`config.mk`:
```
export PLATFORM = asap7
export DESIGN_NAME = dlx_fetch_unit
export DESIGN_NICKNAME = d
export VERILOG_FILES = /design/src/rtl/dlx_pkg.sv /design/src/rtl/dlx_ir_fifo.sv /design/src/rtl/dlx_fetch_unit.sv
export SDC_FILE = /design/constraint.sdc
export NUM_CORES = 1
export LEC_CHECK = 0
export ABC_AREA = 1
export ABC_CLOCK_PERIOD_IN_PS = 526
export BUFFER_PORTS_ARGS = -buffer_cell BUFx2_ASAP7_75t_R
export CAP_MARGIN = 10
export CORE_MARGIN = 1
export CORE_UTILIZATION = 55
export CORNER = TC
export CTS_CLUSTER_SIZE = 10
export DETAILED_ROUTE_END_ITERATION = 16
export PLACE_DENSITY = 0.79
export SLEW_MARGIN = 5
export SYNTH_ARGS = -nofsm -noshare
export SYNTH_HDL_FRONTEND = slang
export SYNTH_SLANG_ARGS = --single-unit
```
`constraint.sdc`:
```
# times in ps, capacitances in fF
create_clock -name clk -period 526 [get_ports clk]
set_input_delay 52.6 -clock clk [delete_from_list [all_inputs] [get_ports clk]]
set_output_delay 52.6 -clock clk [all_outputs]
set_load 0.5 [all_outputs]
```
`src/rtl/dlx_pkg.sv`:
```
// Shared types and default constants for the DLX fetch path.
package dlx_pkg;

  typedef enum logic [1:0] {
    IDLE  = 2'd0,
    RUN   = 2'd1,
    FLUSH = 2'd2
  } fetch_state_t;

  localparam int DLX_IR_SIZE    = 32;
  localparam int DLX_PC_SIZE    = 32;
  localparam int DLX_FIFO_DEPTH = 4;
  localparam int DLX_PC_INC     = 4;
  localparam int DLX_RESET_PC   = 0;

endpackage

```
`src/rtl/dlx_ir_fifo.sv`:
```
// Synchronous prefetch FIFO with flush; head is visible combinationally on rdata.
module dlx_ir_fifo
  import dlx_pkg::*;
#(
  parameter int WIDTH = DLX_IR_SIZE,
  parameter int DEPTH = DLX_FIFO_DEPTH
) (
  input  logic                      clk,
  input  logic                      rst,
  input  logic                      flush,
  input  logic                      push,
  input  logic [WIDTH-1:0]          wdata,
  input  logic                      pop,
  output logic [WIDTH-1:0]          rdata,
  output logic                      empty,
  output logic                      full,
  output logic [$clog2(DEPTH):0]    count
);
  localparam int AW = $clog2(DEPTH);

  logic [WIDTH-1:0] mem [DEPTH];
  logic [AW-1:0]    wptr_q, rptr_q;
  logic [AW:0]      count_q;
  logic             wr, rd;

  assign empty = (count_q == '0);
  assign full  = (count_q == (AW+1)'(DEPTH));
  assign count = count_q;
  assign rdata = mem[rptr_q];
  assign wr    = push && !full && !flush;
  assign rd    = pop && !empty && !flush;

  // Storage is data only and carries no reset; validity comes from count_q.
  always_ff @(posedge clk) begin
    if (wr) mem[wptr_q] <= wdata;
  end

  always_ff @(posedge clk or negedge rst) begin
    if (!rst) begin
      wptr_q  <= '0;
      rptr_q  <= '0;
      count_q <= '0;
    end else if (flush) begin
      wptr_q  <= '0;
      rptr_q  <= '0;
      count_q <= '0;
    end else begin
      if (wr) wptr_q <= wptr_q + AW'(1);
      if (rd) rptr_q <= rptr_q + AW'(1);
      count_q <= count_q + (AW+1)'(wr) - (AW+1)'(rd);
    end
  end

endmodule

```
`src/rtl/dlx_fetch_unit.sv`:
```
// DLX instruction fetch: credit-limited memory requests, in-order prefetch FIFO, redirect flush.
module dlx_fetch_unit
  import dlx_pkg::*;
#(
  parameter int IR_SIZE    = DLX_IR_SIZE,
  parameter int PC_SIZE    = DLX_PC_SIZE,
  parameter int FIFO_DEPTH = DLX_FIFO_DEPTH,
  parameter int PC_INC     = DLX_PC_INC,
  parameter int RESET_PC   = DLX_RESET_PC
) (
  input  logic               clk,
  input  logic               rst,
  input  logic               fetch_en,
  input  logic               redirect_i,
  input  logic [PC_SIZE-1:0] target_i,
  output logic               imem_req_o,
  output logic [PC_SIZE-1:0] imem_addr_o,
  input  logic               imem_gnt_i,
  input  logic               imem_rvalid_i,
  input  logic [IR_SIZE-1:0] imem_rdata_i,
  output logic               ir_valid_o,
  input  logic               ir_ready_i,
  output logic [IR_SIZE-1:0] ir_o,
  output logic [PC_SIZE-1:0] pc_o,
  output logic [PC_SIZE-1:0] npc_o
);
  localparam int                 CW     = $clog2(FIFO_DEPTH) + 1;
  localparam logic [PC_SIZE-1:0] INC    = PC_SIZE'(PC_INC);
  localparam logic [PC_SIZE-1:0] RST_PC = PC_SIZE'(RESET_PC);

  fetch_state_t       state_q, state_d;
  logic [PC_SIZE-1:0] fetch_pc_q, pc_q;
  logic [CW-1:0]      out_q, out_d, drop_q, drop_d, fifo_count;
  logic [CW:0]        credit;
  logic               grant, fifo_push, fifo_pop, fifo_empty, fifo_full;
  logic [IR_SIZE-1:0] fifo_head;

  // Credit covers both buffered and in-flight words so a response always finds room.
  assign credit     = {1'b0, fifo_count} + {1'b0, out_q};
  assign imem_req_o = (state_q == RUN) && fetch_en && (credit < (CW+1)'(FIFO_DEPTH));
  assign grant      = imem_req_o && imem_gnt_i;
  assign fifo_push  = (state_q == RUN) && imem_rvalid_i && !redirect_i;
  assign fifo_pop   = ir_valid_o && ir_ready_i && !redirect_i;
  assign out_d      = out_q + CW'(grant) - CW'(imem_rvalid_i);

  assign imem_addr_o = fetch_pc_q;
  assign ir_valid_o  = !fifo_empty;
  assign ir_o        = fifo_empty ? '0 : fifo_head;
  assign pc_o        = pc_q;
  assign npc_o       = pc_q + INC;

  always_comb begin
    state_d = state_q;
    drop_d  = drop_q;
    case (state_q)
      IDLE: state_d = RUN;
      RUN: begin
        if (redirect_i) begin
          drop_d = out_d;
          if (out_d != '0) state_d = FLUSH;
        end
      end
      FLUSH: begin
        if (redirect_i) begin
          drop_d = out_d;
        end else begin
          if (imem_rvalid_i && (drop_q != '0)) drop_d = drop_q - CW'(1);
          if (drop_d == '0) state_d = RUN;
        end
      end
      default: state_d = IDLE;
    endcase
  end

  always_ff @(posedge clk or negedge rst) begin
    if (!rst) begin
      state_q    <= IDLE;
      fetch_pc_q <= RST_PC;
      pc_q       <= RST_PC;
      out_q      <= '0;
      drop_q     <= '0;
    end else begin
      state_q <= state_d;
      out_q   <= out_d;
      drop_q  <= drop_d;
      if (redirect_i) begin
        fetch_pc_q <= target_i;
        pc_q       <= target_i;
      end else begin
        if (grant)    fetch_pc_q <= fetch_pc_q + INC;
        if (fifo_pop) pc_q       <= pc_q + INC;
      end
    end
  end

  dlx_ir_fifo #(
    .WIDTH (IR_SIZE),
    .DEPTH (FIFO_DEPTH)
  ) u_fifo (
    .clk   (clk),
    .rst   (rst),
    .flush (redirect_i),
    .push  (fifo_push),
    .wdata (imem_rdata_i),
    .pop   (fifo_pop),
    .rdata (fifo_head),
    .empty (fifo_empty),
    .full  (fifo_full),
    .count (fifo_count)
  );

  overflow_chk: assert property (@(posedge clk) disable iff (!rst) !(fifo_push && fifo_full));

endmodule

```
After elaboration in Yosys (flattened, before gate mapping)
Memories as Yosys holds them, arrays and structs flattened.
Cells that the tools add are included.

word-level totals
  input port bits = 71
  word-level logic and storage cells = 77
  ROM bits = 0
  register bits = 79
  RAM bits = 128
  memories = 1
  latch bits = 0
  output and inout bits = 130

operators by class
  $mul = 0
  divide/modulo/power cells = 0
  shift operators = 0
  mux-type cells = 23
  bitwise gates (word level) = 0
  reductions and logical operators = 27
  order comparisons = 1
  eq/ne operators = 7
  $add $sub $neg = 10

memory list
  memory      depth  width  read ports  clocked after Yosys merged registers in  write ports  RTL line           source
  u_fifo.mem  4      32     1           0                                        1            dlx_ir_fifo.sv:21  logic [WIDTH-1:0] mem [DEPTH];

operators by type and width
  cell                                                                   count
  32-bit two-way mux                                                     5
  32-bit by 3-bit adder with 32-bit output, second input constant        2
  3-bit two-way mux                                                      6
  2-bit two-way mux                                                      8
  1-bit logical AND                                                      12
  2-bit nonzero test                                                     5
  3-bit by 1-bit adder with 3-bit output                                 2
  3-bit logical NOT                                                      2
  2-bit inequality test, second input constant                           3
  2-bit case mux with 3 select lines                                     1
  3-bit case mux with 2 select lines                                     1
  3-bit nonzero test                                                     2
  3-bit by 1-bit subtractor with 3-bit output                            2
  2-bit by 1-bit adder with 2-bit output, second input constant          2
  3-bit by 3-bit adder with 4-bit output                                 1
  4-bit by 3-bit < comparator with 1-bit output, second input constant   1
  4-bit AND reduction                                                    1
  3-bit equality test, second input constant                             1
  1-bit logical NOT                                                      3
  3-bit by 1-bit subtractor with 3-bit output, second input constant     1
  2-bit by 1-bit equality test with 1-bit output, second input constant  1
  2-bit equality test, second input constant                             1
  2-bit logical NOT                                                      1
  1-bit two-way mux                                                      2
  other kinds (2)                                                        2

Depth between registers and ports, before layout
Gate-level depths: netlist of run 1.

  depth after elaboration = 10
  depth in mapped cells = 15
  gate-level depth less buffers = 15

Modules after synthesis
From an unflattened synthesis of run 1, not the netlist that was laid out.

second synthesis, totals
  cell total of the unflattened synthesis = 1346
  area total of the unflattened synthesis = 172.817 µm²

by module, submodules not included
  module          area each (µm²)  sequential area each (µm²)  instances  cells each
  dlx_ir_fifo     95.864           39.978                      1          758
  dlx_fetch_unit  76.953           26.536                      1          588

Least setup slack after synthesis of run 1
OpenSTA, ideal clock, no wires.

  kind = register to register
  from = register state_q[0]
  to = register state_q[0]
  required time = 503.7 ps
  path buffers = 0
  slack = 129.6 ps
  stages on the path, launching flop included = 16
  arrival = 374.1 ps
  cell sequence = DFFASRHQNx1 > INVx3 > NAND2x2 > OR3x1 > NOR2x2 > NAND2x2 > NOR2x1 > OAI21x1 > INVx1 > FAx1 > XOR2x2 > XOR2x2 > OR3x1 > INVx1 > AOI21x1 > AOI21x1

between the ends
  longest elaborated chain between the ends = 9
  elaborated cells between the ends (all ways) = 15
  classes of those cells = 2 x add/sub; 6 x eq/ne; 1 x mux; 6 x reduce/logical

ends and longest elaborated chain
  item                                                               RTL line              source
  start: declaration                                                 dlx_fetch_unit.sv:31  fetch_state_t state_q, state_d;
  start signal: assignment                                           dlx_fetch_unit.sv:83  state_q <= state_d;
  2-bit by 1-bit equality test with 1-bit output                     dlx_fetch_unit.sv:40  assign imem_req_o = (state_q == RUN) && fetch_en && (credit < (CW+1)'(FIFO_DEPTH));
  1-bit logical AND (2 in series)                                    dlx_fetch_unit.sv:40
  named net imem_req_o                                               dlx_fetch_unit.sv:16  output logic imem_req_o,
  1-bit logical AND                                                  dlx_fetch_unit.sv:41  assign grant = imem_req_o && imem_gnt_i;
  3-bit by 1-bit adder with 3-bit output                             dlx_fetch_unit.sv:44  assign out_d = out_q + CW'(grant) - CW'(imem_rvalid_i);
  3-bit by 1-bit subtractor with 3-bit output                        dlx_fetch_unit.sv:44
  named net out_d[2]                                                 dlx_fetch_unit.sv:33  logic [CW-1:0] out_q, out_d, drop_q, drop_d, fifo_count;
  3-bit nonzero test                                                 dlx_fetch_unit.sv:60  if (out_d != '0) state_d = FLUSH;
  2-bit by 1-bit inequality test with 1-bit output (no source line)  --
  4-bit AND reduction (no source line)                               --

The timed path passes the listed nets, and every way through them passes these cells.
A chain may end at the register's enable or synchronous reset.

Final worst setup path of run 1
  from = register pc_q[2] (netlist: pc_o[2])
  to = output port npc_o[30]

between the ends
  longest elaborated chain between the ends = 1

ends and longest elaborated chain
  item                                      RTL line              source
  start: declaration                        dlx_fetch_unit.sv:32  logic [PC_SIZE-1:0] fetch_pc_q, pc_q;
  start signal: assignment                  dlx_fetch_unit.sv:88  pc_q <= target_i;
  start signal: assignment                  dlx_fetch_unit.sv:91  if (fifo_pop) pc_q <= pc_q + INC;
  32-bit by 3-bit adder with 32-bit output  dlx_fetch_unit.sv:50  assign npc_o = pc_q + INC;
  end: declaration                          dlx_fetch_unit.sv:25  output logic [PC_SIZE-1:0] npc_o

Every way passes these cells.

==> results by group, run 1 <==
Finish
  • Most frequent cells in the layout: BUFx2 (316), AO21x1 (301), NOR2x1 (167)
  • Fill cells: 1460
  • Non-filler cells in the finished layout: 1671
  • Share of layout cells above drive strength 1: 33.16%
  • Area Overhead vs Synth: 18.08%
  • Antenna cells: 0
  • Final #Nets: 1606
  • Most common cell after layout, fill and taps aside: BUFx2
  • Final Cell Area: 187.0 µm²

Clock tree
  • TritonCTS Buffers: 25
  • Clock Pin Slew Worst Setup and Hold Paths: 16 ps
  • Post CTS Setup Buffer Count: 0
  • CTS root buf: BUFx4
  • Clock tree from TritonCTS: done
  • Worst-skew pair later-pin latency: 98 ps
  • TritonCTS Sinks: 205
  • H-Tree Depth: 1
  • CTS max path bufs: 3

Setup path
  • Slowest-stage cell, CP: DFFASRHQNx1
  • Crit-path cells: NOR2x2, NAND2x2, NOR2x2, NAND3x2, NOR2x2, NAND2x1, NOR2x1, NAND2x1, XOR2x2, INVx1, BUFx2
  • CP arrival: 420 ps
  • Critical path's top delay family: simple AND/OR/NAND/NOR gates
  • Max incr delay on CP: 77 ps
  • Worst setup path class: reg2out
  • Reg-to-Reg Start: u_fifo.count[1]
  • CP startpoint: pc_o[2]
  • CP Capture Type: output pin
  • Critical path required time: 473 ps
  • Worst setup SP type: flop
  • Buf/Inv on CP: 2
  • Most used cell, CP: NOR2x2
  • Worst Path Max Fanout: 6

STA
  • RSZ-0062 raised after global routing: false
  • Tmin final: 472.6 ps
  • Final setup violation count: 0
  • Fmax achieved: 2116 MHz
  • Period utilization: 89.85%
  • TNS Setup: 0 ps
  • Final Hold Fails: 1
  • Slew headroom: 22.02%
  • Hold Slack: -2.285 ps
  • Worst slew pin tran: 249.5 ps
  • Max Slew Vio Count: 0
  • Clock skew: 8.943 ps

Logic synthesis
  • Top-area cell type share of the netlist area: 23.57%
  • Synthesized cell area: 158.3 µm²
  • Largest area contributor in the netlist: DFFHQNx1
  • Synth cell types: 43
  • Post-synth ARST share: 37.56%
  • Synth Instances: 1181
  • Largest cells by area after synthesis: DFFHQNx1 (24%), DFFASRHQNx1 (18%), AO21x1 (17%), NOR2x1 (9.2%), XOR2x2 (3.5%)
  • Syn Area/Cell: 0.1341 µm²
  • Yosys warns: 1
  • Seq/Total Area, Yosys: 42.01%
  • FF+latch count, synth: 205
  • Synth Flop Type: DFFHQNx1

Floorplanning
  • Initial Util: 55.96%
  • Top-Level Pins: 201
  • Die H: 18.97 µm
  • Die width: 18.97 µm
  • Floorplan core area: 282.9 µm²
  • Die area: 359.7 µm²
  • Row count: 62

Place
  • Routability congestion estimate from global placement: 0.5698
  • Dpl cells: 1523
  • Port bufs: 200
  • Placed Instance Area: 173.7 µm²
  • DP HPWL: 2330 µm

Run status
  • Status: finished with violations
  • Violated checks: negative hold slack

Power
  • Maximum vdd drop: 4.382 mV
  • P per Cell Area: 10160 nW/µm²
  • Lkg Pwr: 0.1436 µW

Drt
  • Vias per cell: 7.136
  • WL final: 3464 µm
  • 1st-iter DRT viols: 289
  • Wirelength per Cell: 2.073 µm
  • DRT Pass-1 Iters: 4
  • DRC viols: 0
  • Antenna viol nets, final: 0
  • Vias: 11930

Global route
  • GR Util All Layers: 11.49%
  • Vias in the first global route: 10990
  • First-pass GRT wire length: 5472 µm
  • Largest net degree at the start of global routing: 67
  • Gr ovfl total: 0

Flow run
  • Max Cap Viol: 0

Worst hold path
  • Tightest Hold Check Type: in2async
[cell usage after synthesis, types with 11 or more instances]
library cell,n
AND2x2,32
AND3x1,22
AO21x1,301
AO221x1,16
AOI21x1,41
BUFx2,42
BUFx3,15
DFFASRHQNx1,77
DFFHQNx1,128
INVx1,100
INVx2,12
NAND2x1,39
NOR2x1,167
NOR2x2,11
OA21x2,24
OAI21x1,36
XOR2x2,35
[registers in the layout (all words and copies together), names as in the netlist, 3 cells and up]
name          cells
imem_addr_o      31
u_fifo.count      3
u_fifo.mem      128
out_q             3
pc_o             31
drop_q            3
[worst paths after layout]
path	end	slack, ps	cells after the start
worst max-delay path	npc_o[30]	53	11
worst min-delay path	pc_o[27]	-2	1
worst max register to register	state_q[0]	112	14
worst min register to register	state_q[0]	71	2
max in group asynchronous	u_fifo.rptr_q[0]	383	2
min in group clk	out_q[0]	5	4
[stage by stage]
step	hold slack (ps)	power (µW)	setup slack (ps)	utilization, %
after detailed placement	70.50	1550	112.9	61.38
after floorplan	31.44	1379	129.6	-
after global placement	70.30	1541	117.9	61.38
after CTS	1.973	1901	53.04	66.08
after global routing	3.017	1966	34.34	66.08
final	-2.285	1899	53.40	66.08
[per-layer routing]
| layer | wire length, µm | GRT usage [%] |
|---|---|---|
| M2 | 1252 | 26.65 |
| M3 | 1649 | 23.01 |
| M4 | 405 | 3.095 |
| M5 | 156 | 3.394 |
| M6 | 0 | 0 |
| M7 | 0 | 0 |
[power breakdown]
| part | switching [µW] | total, µW | internal (µW) |
|---|---|---|---|
| Clock | 160 | 346 | 186 |
| Sequential | 105 | 760 | 655 |
| Combinational | 384 | 794 | 409 |
| Total | 649 | 1900 | 1250 |
[repair_timing]
item	4_1_cts	5_1_grt
hold endpoints to repair	182	0
resized for setup	0	0
hold buffers	107	0
[cell families after synthesis]
family / share of synthesized area (%)
compound gates: 27.66
xor+xnor: 3.646
fa+ha+maj: 0.3407
buf+inv: 8.214
flops: 42.01
other cells: 0.02762
simple gates: 18.10
[final cells by class]
cell class	count	area (µm²)	area share (%)
Clock buffer	39	5.395	2.885
Sequential cell	205	66.51	35.57
Multi-Input combinational cell	787	78.78	42.13
Inverter	114	5.234	2.799
Tap cell	124	3.616	1.934
Tie cell	77	3.368	1.801
Timing Repair Buffer	323	23.95	12.81
Clock inverter	2	0.1166	0.06238
(Power assumes the default switching activity.)
==> run 2, diff against run 1 <==
--- a/config.mk
+++ b/config.mk
@@ -10,11 +10,12 @@
 export BUFFER_PORTS_ARGS = -buffer_cell BUFx2_ASAP7_75t_R
 export CAP_MARGIN = 10
 export CORE_MARGIN = 1
-export CORE_UTILIZATION = 55
+export CORE_UTILIZATION = 40
 export CORNER = TC
 export CTS_CLUSTER_SIZE = 10
 export DETAILED_ROUTE_END_ITERATION = 16
-export PLACE_DENSITY = 0.79
+export MAX_ROUTING_LAYER = M5
+export SKIP_CTS_REPAIR_TIMING = 1
 export SLEW_MARGIN = 5
 export SYNTH_ARGS = -nofsm -noshare
 export SYNTH_HDL_FRONTEND = slang
==> run 2 against run 1 <==
The flow now finishes without violations. Non-clock buffer count increased by 5. Cell area increased by 1.1%. First-iteration DRC count decreased by 3.5%. Total power increased by 2.2%. Global-route usage increased by 0.27 points. Sequential cell count unchanged. Clock power increased by 9.8%. Combinational power increased by 1%. Sequential share of layout area decreased by 0.39 points. Largest cell class unchanged. Critical endpoint unchanged. Fmax decreased by 1.3%. Critical path depth unchanged.
==> results by group, run 2 (synthesis results as in run 1) <==
STA
  • Worst slew pin tran: 209.0 ps
  • RSZ-0062 raised after global routing: false
  • Clock skew: 8.325 ps
  • Period utilization: 91.05%
  • Final Hold Fails: 0
  • TNS Setup: 0 ps
  • Slew headroom: 34.69%
  • Tmin final: 478.9 ps
  • Max Slew Vio Count: 0
  • Final setup violation count: 0
  • Fmax achieved: 2088 MHz

Power
  • Lkg Pwr: 0.1453 µW
  • Int Power: 1280 µW
  • Clk pwr share: 19.6%
  • Maximum vdd drop: 2.824 mV
  • Switching share of power: 34.05%
  • P per Cell Area: 10270 nW/µm²
  • Combinational share of power: 41.3%
  • Net Sw Power: 660.8 µW
  • Reg power frac: 39.1%

Drt
  • Vias per cell: 6.859
  • M3 wire len: 1770 µm
  • DRT Pass-1 Iters: 6
  • DRT M2 WL: 1506 µm
  • Vias: 11700
  • Antenna viol nets, final: 0
  • Wirelength per Cell: 2.189 µm
  • WL final: 3734 µm
  • DRC viols: 0
  • Routed wl M4: 303 µm
  • 1st-iter DRT viols: 279

Finish
  • Largest Register: u_fifo.mem
  • Number of flip-flops under the largest register name: 128
  • Layout Utilization: 48.39%
  • Final #Nets: 1613
  • Most common cell after layout, fill and taps aside: BUFx2
  • Most frequent cells in the layout: BUFx2 (325), AO21x1 (301), NOR2x1 (167)
  • Share of layout cells above drive strength 1: 33.72%
  • Antenna cells: 0
  • Area Overhead vs Synth: 19.38%
  • Final Cell Area: 189.0 µm²

Floorplanning
  • Top-Level Pins: 201
  • Floorplan core area: 390.6 µm²
  • Initial Util: 40.54%
  • Die area: 479.4 µm²
  • Row count: 73
  • Die width: 21.90 µm
  • Die H: 21.90 µm

Setup path
  • Worst Path Max Fanout: 6
  • CP arrival: 426 ps
  • Critical path required time: 473 ps
  • Buf/Inv on CP: 2
  • Worst setup SP type: flop
  • Crit-path cells: NOR2x2, NAND2x2, NOR2x2, NAND3x2, NOR2x2, NAND2x1, NOR2x1, NAND2x1, XOR2x2, INVx1, BUFx2
  • Most used cell, CP: NOR2x2
  • Slowest-stage cell, CP: DFFASRHQNx1
  • Max incr delay on CP: 78 ps
  • Critical path's top delay family: simple AND/OR/NAND/NOR gates
  • CP Capture Type: output pin
  • Worst setup path class: reg2out

Worst hold path
  • Tightest Hold Check Type: in2reg

Clock tree
  • CTS root buf: BUFx4
  • Clock Pin Slew Worst Setup and Hold Paths: 15 ps
  • TritonCTS Sinks: 205
  • Clock tree from TritonCTS: done
  • TritonCTS Buffers: 27
  • CTS max path bufs: 3
  • Worst-skew pair later-pin latency: 102 ps
  • H-Tree Depth: 1

Global route
  • First-pass GRT wire length: 5600 µm
  • GR Util All Layers: 11.75%
  • Gr ovfl total: 0
  • Vias in the first global route: 10340
  • Largest net degree at the start of global routing: 78

Place
  • Port bufs: 200
  • Routability congestion estimate from global placement: 0.6024
  • Placed Instance Area: 174.4 µm²
  • DP HPWL: 2532 µm

Run status
  • Status: finished clean

Flow run
  • Max Cap Viol: 0
==> run 2: cell count changes in the layout (fill, tap and decap cells not counted) <==
cell / change
BUFx8: +2
BUFx10: +1
BUFx4: +2
BUFx2: +9
BUFx3: -3
BUFx6f: +1
INVx6: +1
==> run 2: layout make-up <==
cell class	count	area, µm²
Clock buffer	46	6.167
Clock inverter	3	0.2333
Fill cell	2099	201.6
Inverter	114	5.234
Multi-Input combinational cell	787	78.78
Sequential cell	205	66.51
Tap cell	146	4.257
Tie cell	77	3.368
Timing Repair Buffer	328	24.48
==> run 2: worst min-delay path, stage by stage <==
cell     delay [ps]
BUFx2            20
AOI21x1          15
OAI21x1          14
NAND2x1          16
==> run 2: metrics by stage <==
stage / total power, µW / std cells / hold WS [ps] / setup WS, ps
5_1_grt: 2017 / 1706 / -0.4675 / 26.43
3_5_place_dp: 1560 / 1544 / 70.51 / 112.3
3_3_place_gp: 1555 / 1544 / 70.33 / 116.1
6_report: 1941 / 1706 / 5.628 / 47.06
2_1_floorplan: 1379 / 1257 / 31.44 / 129.6
4_1_cts: 1939 / 1593 / -35.99 / 42.12
==> run 2: final timing paths <==
path,start,to,slack (ps),cells after the start
worst min-delay path,imem_gnt_i,out_q[0],6,4
worst min register to register,state_q[0],state_q[0],71,2
min in group asynchronous,rst,imem_addr_o[2],10,4
max in group asynchronous,rst,imem_addr_o[29],446,5
worst max-delay path,pc_o[2],npc_o[30],47,11
worst max register to register,state_q[0],state_q[0],113,15
==> run 2: power groups by stage <==
stage / Combinational [µW] / Sequential, µW / Clock (µW)
6_report: 802 / 759 / 380
5_1_grt: 846 / 766 / 405
4_1_cts: 792 / 758 / 388
3_5_place_dp: 789 / 771 / 0
3_3_place_gp: 785 / 770 / 0
2_1_floorplan: 618 / 760 / 0
==> run 2: per-layer routing <==
metal  global-route usage (%)  part of all wire (%)  up-vias
M1                          -                     -     4556
M2                      21.13                    40     6384
M3                      17.52                    47      596
M4                      3.077                   8.1      165
M5                      2.526                   4.1        0
M6                          -                     0        0
M7                          -                     0        -
==> run 3, diff against run 2 <==
--- a/config.mk
+++ b/config.mk
@@ -6,7 +6,7 @@
 export NUM_CORES = 1
 export LEC_CHECK = 0
 export ABC_AREA = 1
-export ABC_CLOCK_PERIOD_IN_PS = 526
+export ABC_CLOCK_PERIOD_IN_PS = 490
 export BUFFER_PORTS_ARGS = -buffer_cell BUFx2_ASAP7_75t_R
 export CAP_MARGIN = 10
 export CORE_MARGIN = 1
==> constraint.sdc (replaced) <==
# times in ps, capacitances in fF
create_clock -name clk -period 490 [get_ports clk]
set_input_delay 49 -clock clk [delete_from_list [all_inputs] [get_ports clk]]
set_output_delay 49 -clock clk [all_outputs]
set_load 0.5 [all_outputs]
==> run 3 against run 2 <==
Setup slack got worse by 22 ps. Critical path depth unchanged. Cell area is 0.34% higher. Hold slack better by 1.3 ps. Non-clock buffer count up 9. Sequential share of layout area down 0.12 points. Cell count rose by 0.35%. Combinational power rose by 7.4%. Register-to-register slack worse by 37 ps. Via count increased by 0.54%. Utilization up 0.16 points. Total power increased by 7.8%.
==> results by group, run 3 (synthesis results as in run 1) <==
STA
  • Slew headroom: 44.08%
  • RSZ-0062 raised after global routing: false
  • TNS Setup: 0 ps
  • Final Hold Fails: 0
  • Fmax achieved: 2153 MHz
  • Tmin final: 464.5 ps
  • Clock skew: 8.459 ps
  • Max Slew Vio Count: 0
  • Period utilization: 94.80%
  • Final setup violation count: 0
  • Worst slew pin tran: 179.0 ps

Run status
  • Status: finished clean

Power
  • Lkg Pwr: 0.1461 µW
  • P per Cell Area: 11030 nW/µm²
  • Maximum vdd drop: 3.544 mV

Drt
  • 1st-iter DRT viols: 223
  • Vias: 11760
  • WL final: 3722 µm
  • DRC viols: 0
  • DRT Pass-1 Iters: 4
  • Vias per cell: 6.871
  • Wirelength per Cell: 2.174 µm
  • Antenna viol nets, final: 0

Worst hold path
  • HP Start: target_i[27]
  • Hold depth: 5
  • Hold Path Sink: imem_addr_o[27]
  • Tightest Hold Check Type: in2reg

Finish
  • Area Overhead vs Synth: 19.79%
  • Share of layout cells above drive strength 1: 33.91%
  • Most frequent cells in the layout: BUFx2 (328), AO21x1 (301), NOR2x1 (167)
  • Antenna cells: 0
  • Largest Register: u_fifo.mem
  • Final #Nets: 1621
  • Final Cell Area: 189.7 µm²
  • Most common cell after layout, fill and taps aside: BUFx2
  • Number of flip-flops under the largest register name: 128
  • Fill cells: 2113

Setup path
  • Max incr delay on CP: 73 ps
  • Crit-path cells: NOR2x1, NAND2x1, NOR2x2, NAND3x2, NOR2x2, NAND2x1, NOR2x1, NAND2x1, XOR2x2, INVx1, BUFx2
  • Worst setup path class: reg2out
  • R2r setup slk: 76 ps
  • Slowest-stage cell, CP: DFFASRHQNx1
  • Reg2Reg Depth: 14
  • Most used cell, CP: NAND2x1
  • CP arrival: 416 ps
  • Worst setup SP type: flop
  • Reg-to-Reg Start: state_q[1]
  • Reg2reg end: state_q[0]
  • CP Capture Type: output pin
  • Worst Path Max Fanout: 6
  • Critical path required time: 441 ps

Clock tree
  • CTS max path bufs: 3
  • H-Tree Depth: 1
  • Worst-skew pair later-pin latency: 101 ps
  • Clock Pin Slew Worst Setup and Hold Paths: 16 ps
  • TritonCTS Sinks: 205
  • TritonCTS Buffers: 26
  • Clock tree from TritonCTS: done
  • CTS root buf: BUFx4

Floorplanning
  • Initial Util: 40.54%
  • Top-Level Pins: 201
  • Die H: 21.90 µm
  • Die width: 21.90 µm
  • Die area: 479.4 µm²
  • Floorplan core area: 390.6 µm²
  • Row count: 73

Global route
  • Gr ovfl total: 0
  • Largest net degree at the start of global routing: 65
  • Vias in the first global route: 10410
  • First-pass GRT wire length: 5588 µm
  • GR Util All Layers: 11.80%

Place
  • Routability congestion estimate from global placement: 0.5978
  • Port bufs: 200
  • DP HPWL: 2503 µm
  • Placed Instance Area: 174.3 µm²

Flow run
  • Max Cap Viol: 0
run 3: worst max-delay path by stage:
stage	startpoint	endpoint	slack, ps	cells past startpoint
after floorplan	state_q[0]	state_q[0]	94	15
after global placement	state_q[0]	state_q[0]	80	15
after detailed placement	state_q[0]	state_q[0]	75	15
after CTS	pc_o[2]	npc_o[30]	14	11
after global routing	pc_o[5]	npc_o[30]	2	11
final	pc_o[5]	npc_o[30]	25	11
run 3: layer usage:
metal	vias to the layer above	track usage, %	wire, µm	share of wire (%)
M1	4571	-	-	-
M2	6397	21.85	1499	40
M3	640	17.38	1755	47
M4	156	2.447	334	9.0
M5	0	2.770	133	3.6
M6	0	-	0	0
M7	-	-	0	0
run 3: stage by stage:
stage,hold slack [ps],total power [µW],instances,setup WS [ps],util (%)
global route,-0.1551,2177,1712,2.414,48.56
finish,6.885,2092,1712,25.48,48.56
global placement,70.43,1670,1544,79.91,44.63
floorplan,27.84,1480,1257,93.61,-
CTS,-37.08,2087,1590,14.10,46.27
detailed placement,70.53,1673,1544,74.74,44.63
run 3: critical path: cells and delay by family (launching register included):
| kind | cells | cell delay (ps) |
|---|---|---|
| xor gates and xnor gates | 1 | 33 |
| buffers and inverters | 2 | 27 |
| DFF | 1 | 73 |
| and+or+nand+nor | 8 | 179 |
run 3: report_power, final:
group / total, µW / switching (µW) / leakage (µW) / internal, µW
clock: 418 / 182 / 0.00830 / 235
sequential: 814 / 111 / 0.0415 / 703
combinational: 861 / 416 / 0.0964 / 445
total: 2090 / 709 / 0.146 / 1380
run 3: area by class of cell:
type	instances	area [µm²]	share of cell area, %
multi-input combinational	787	78.78	41.53
sequential	205	66.51	35.07
timing repair buffer	337	25.11	13.24
clock buffer	43	6.255	3.298
inverter	114	5.234	2.760
tap	146	4.257	2.245
tie	77	3.368	1.776
clock inverter	3	0.1604	0.08456
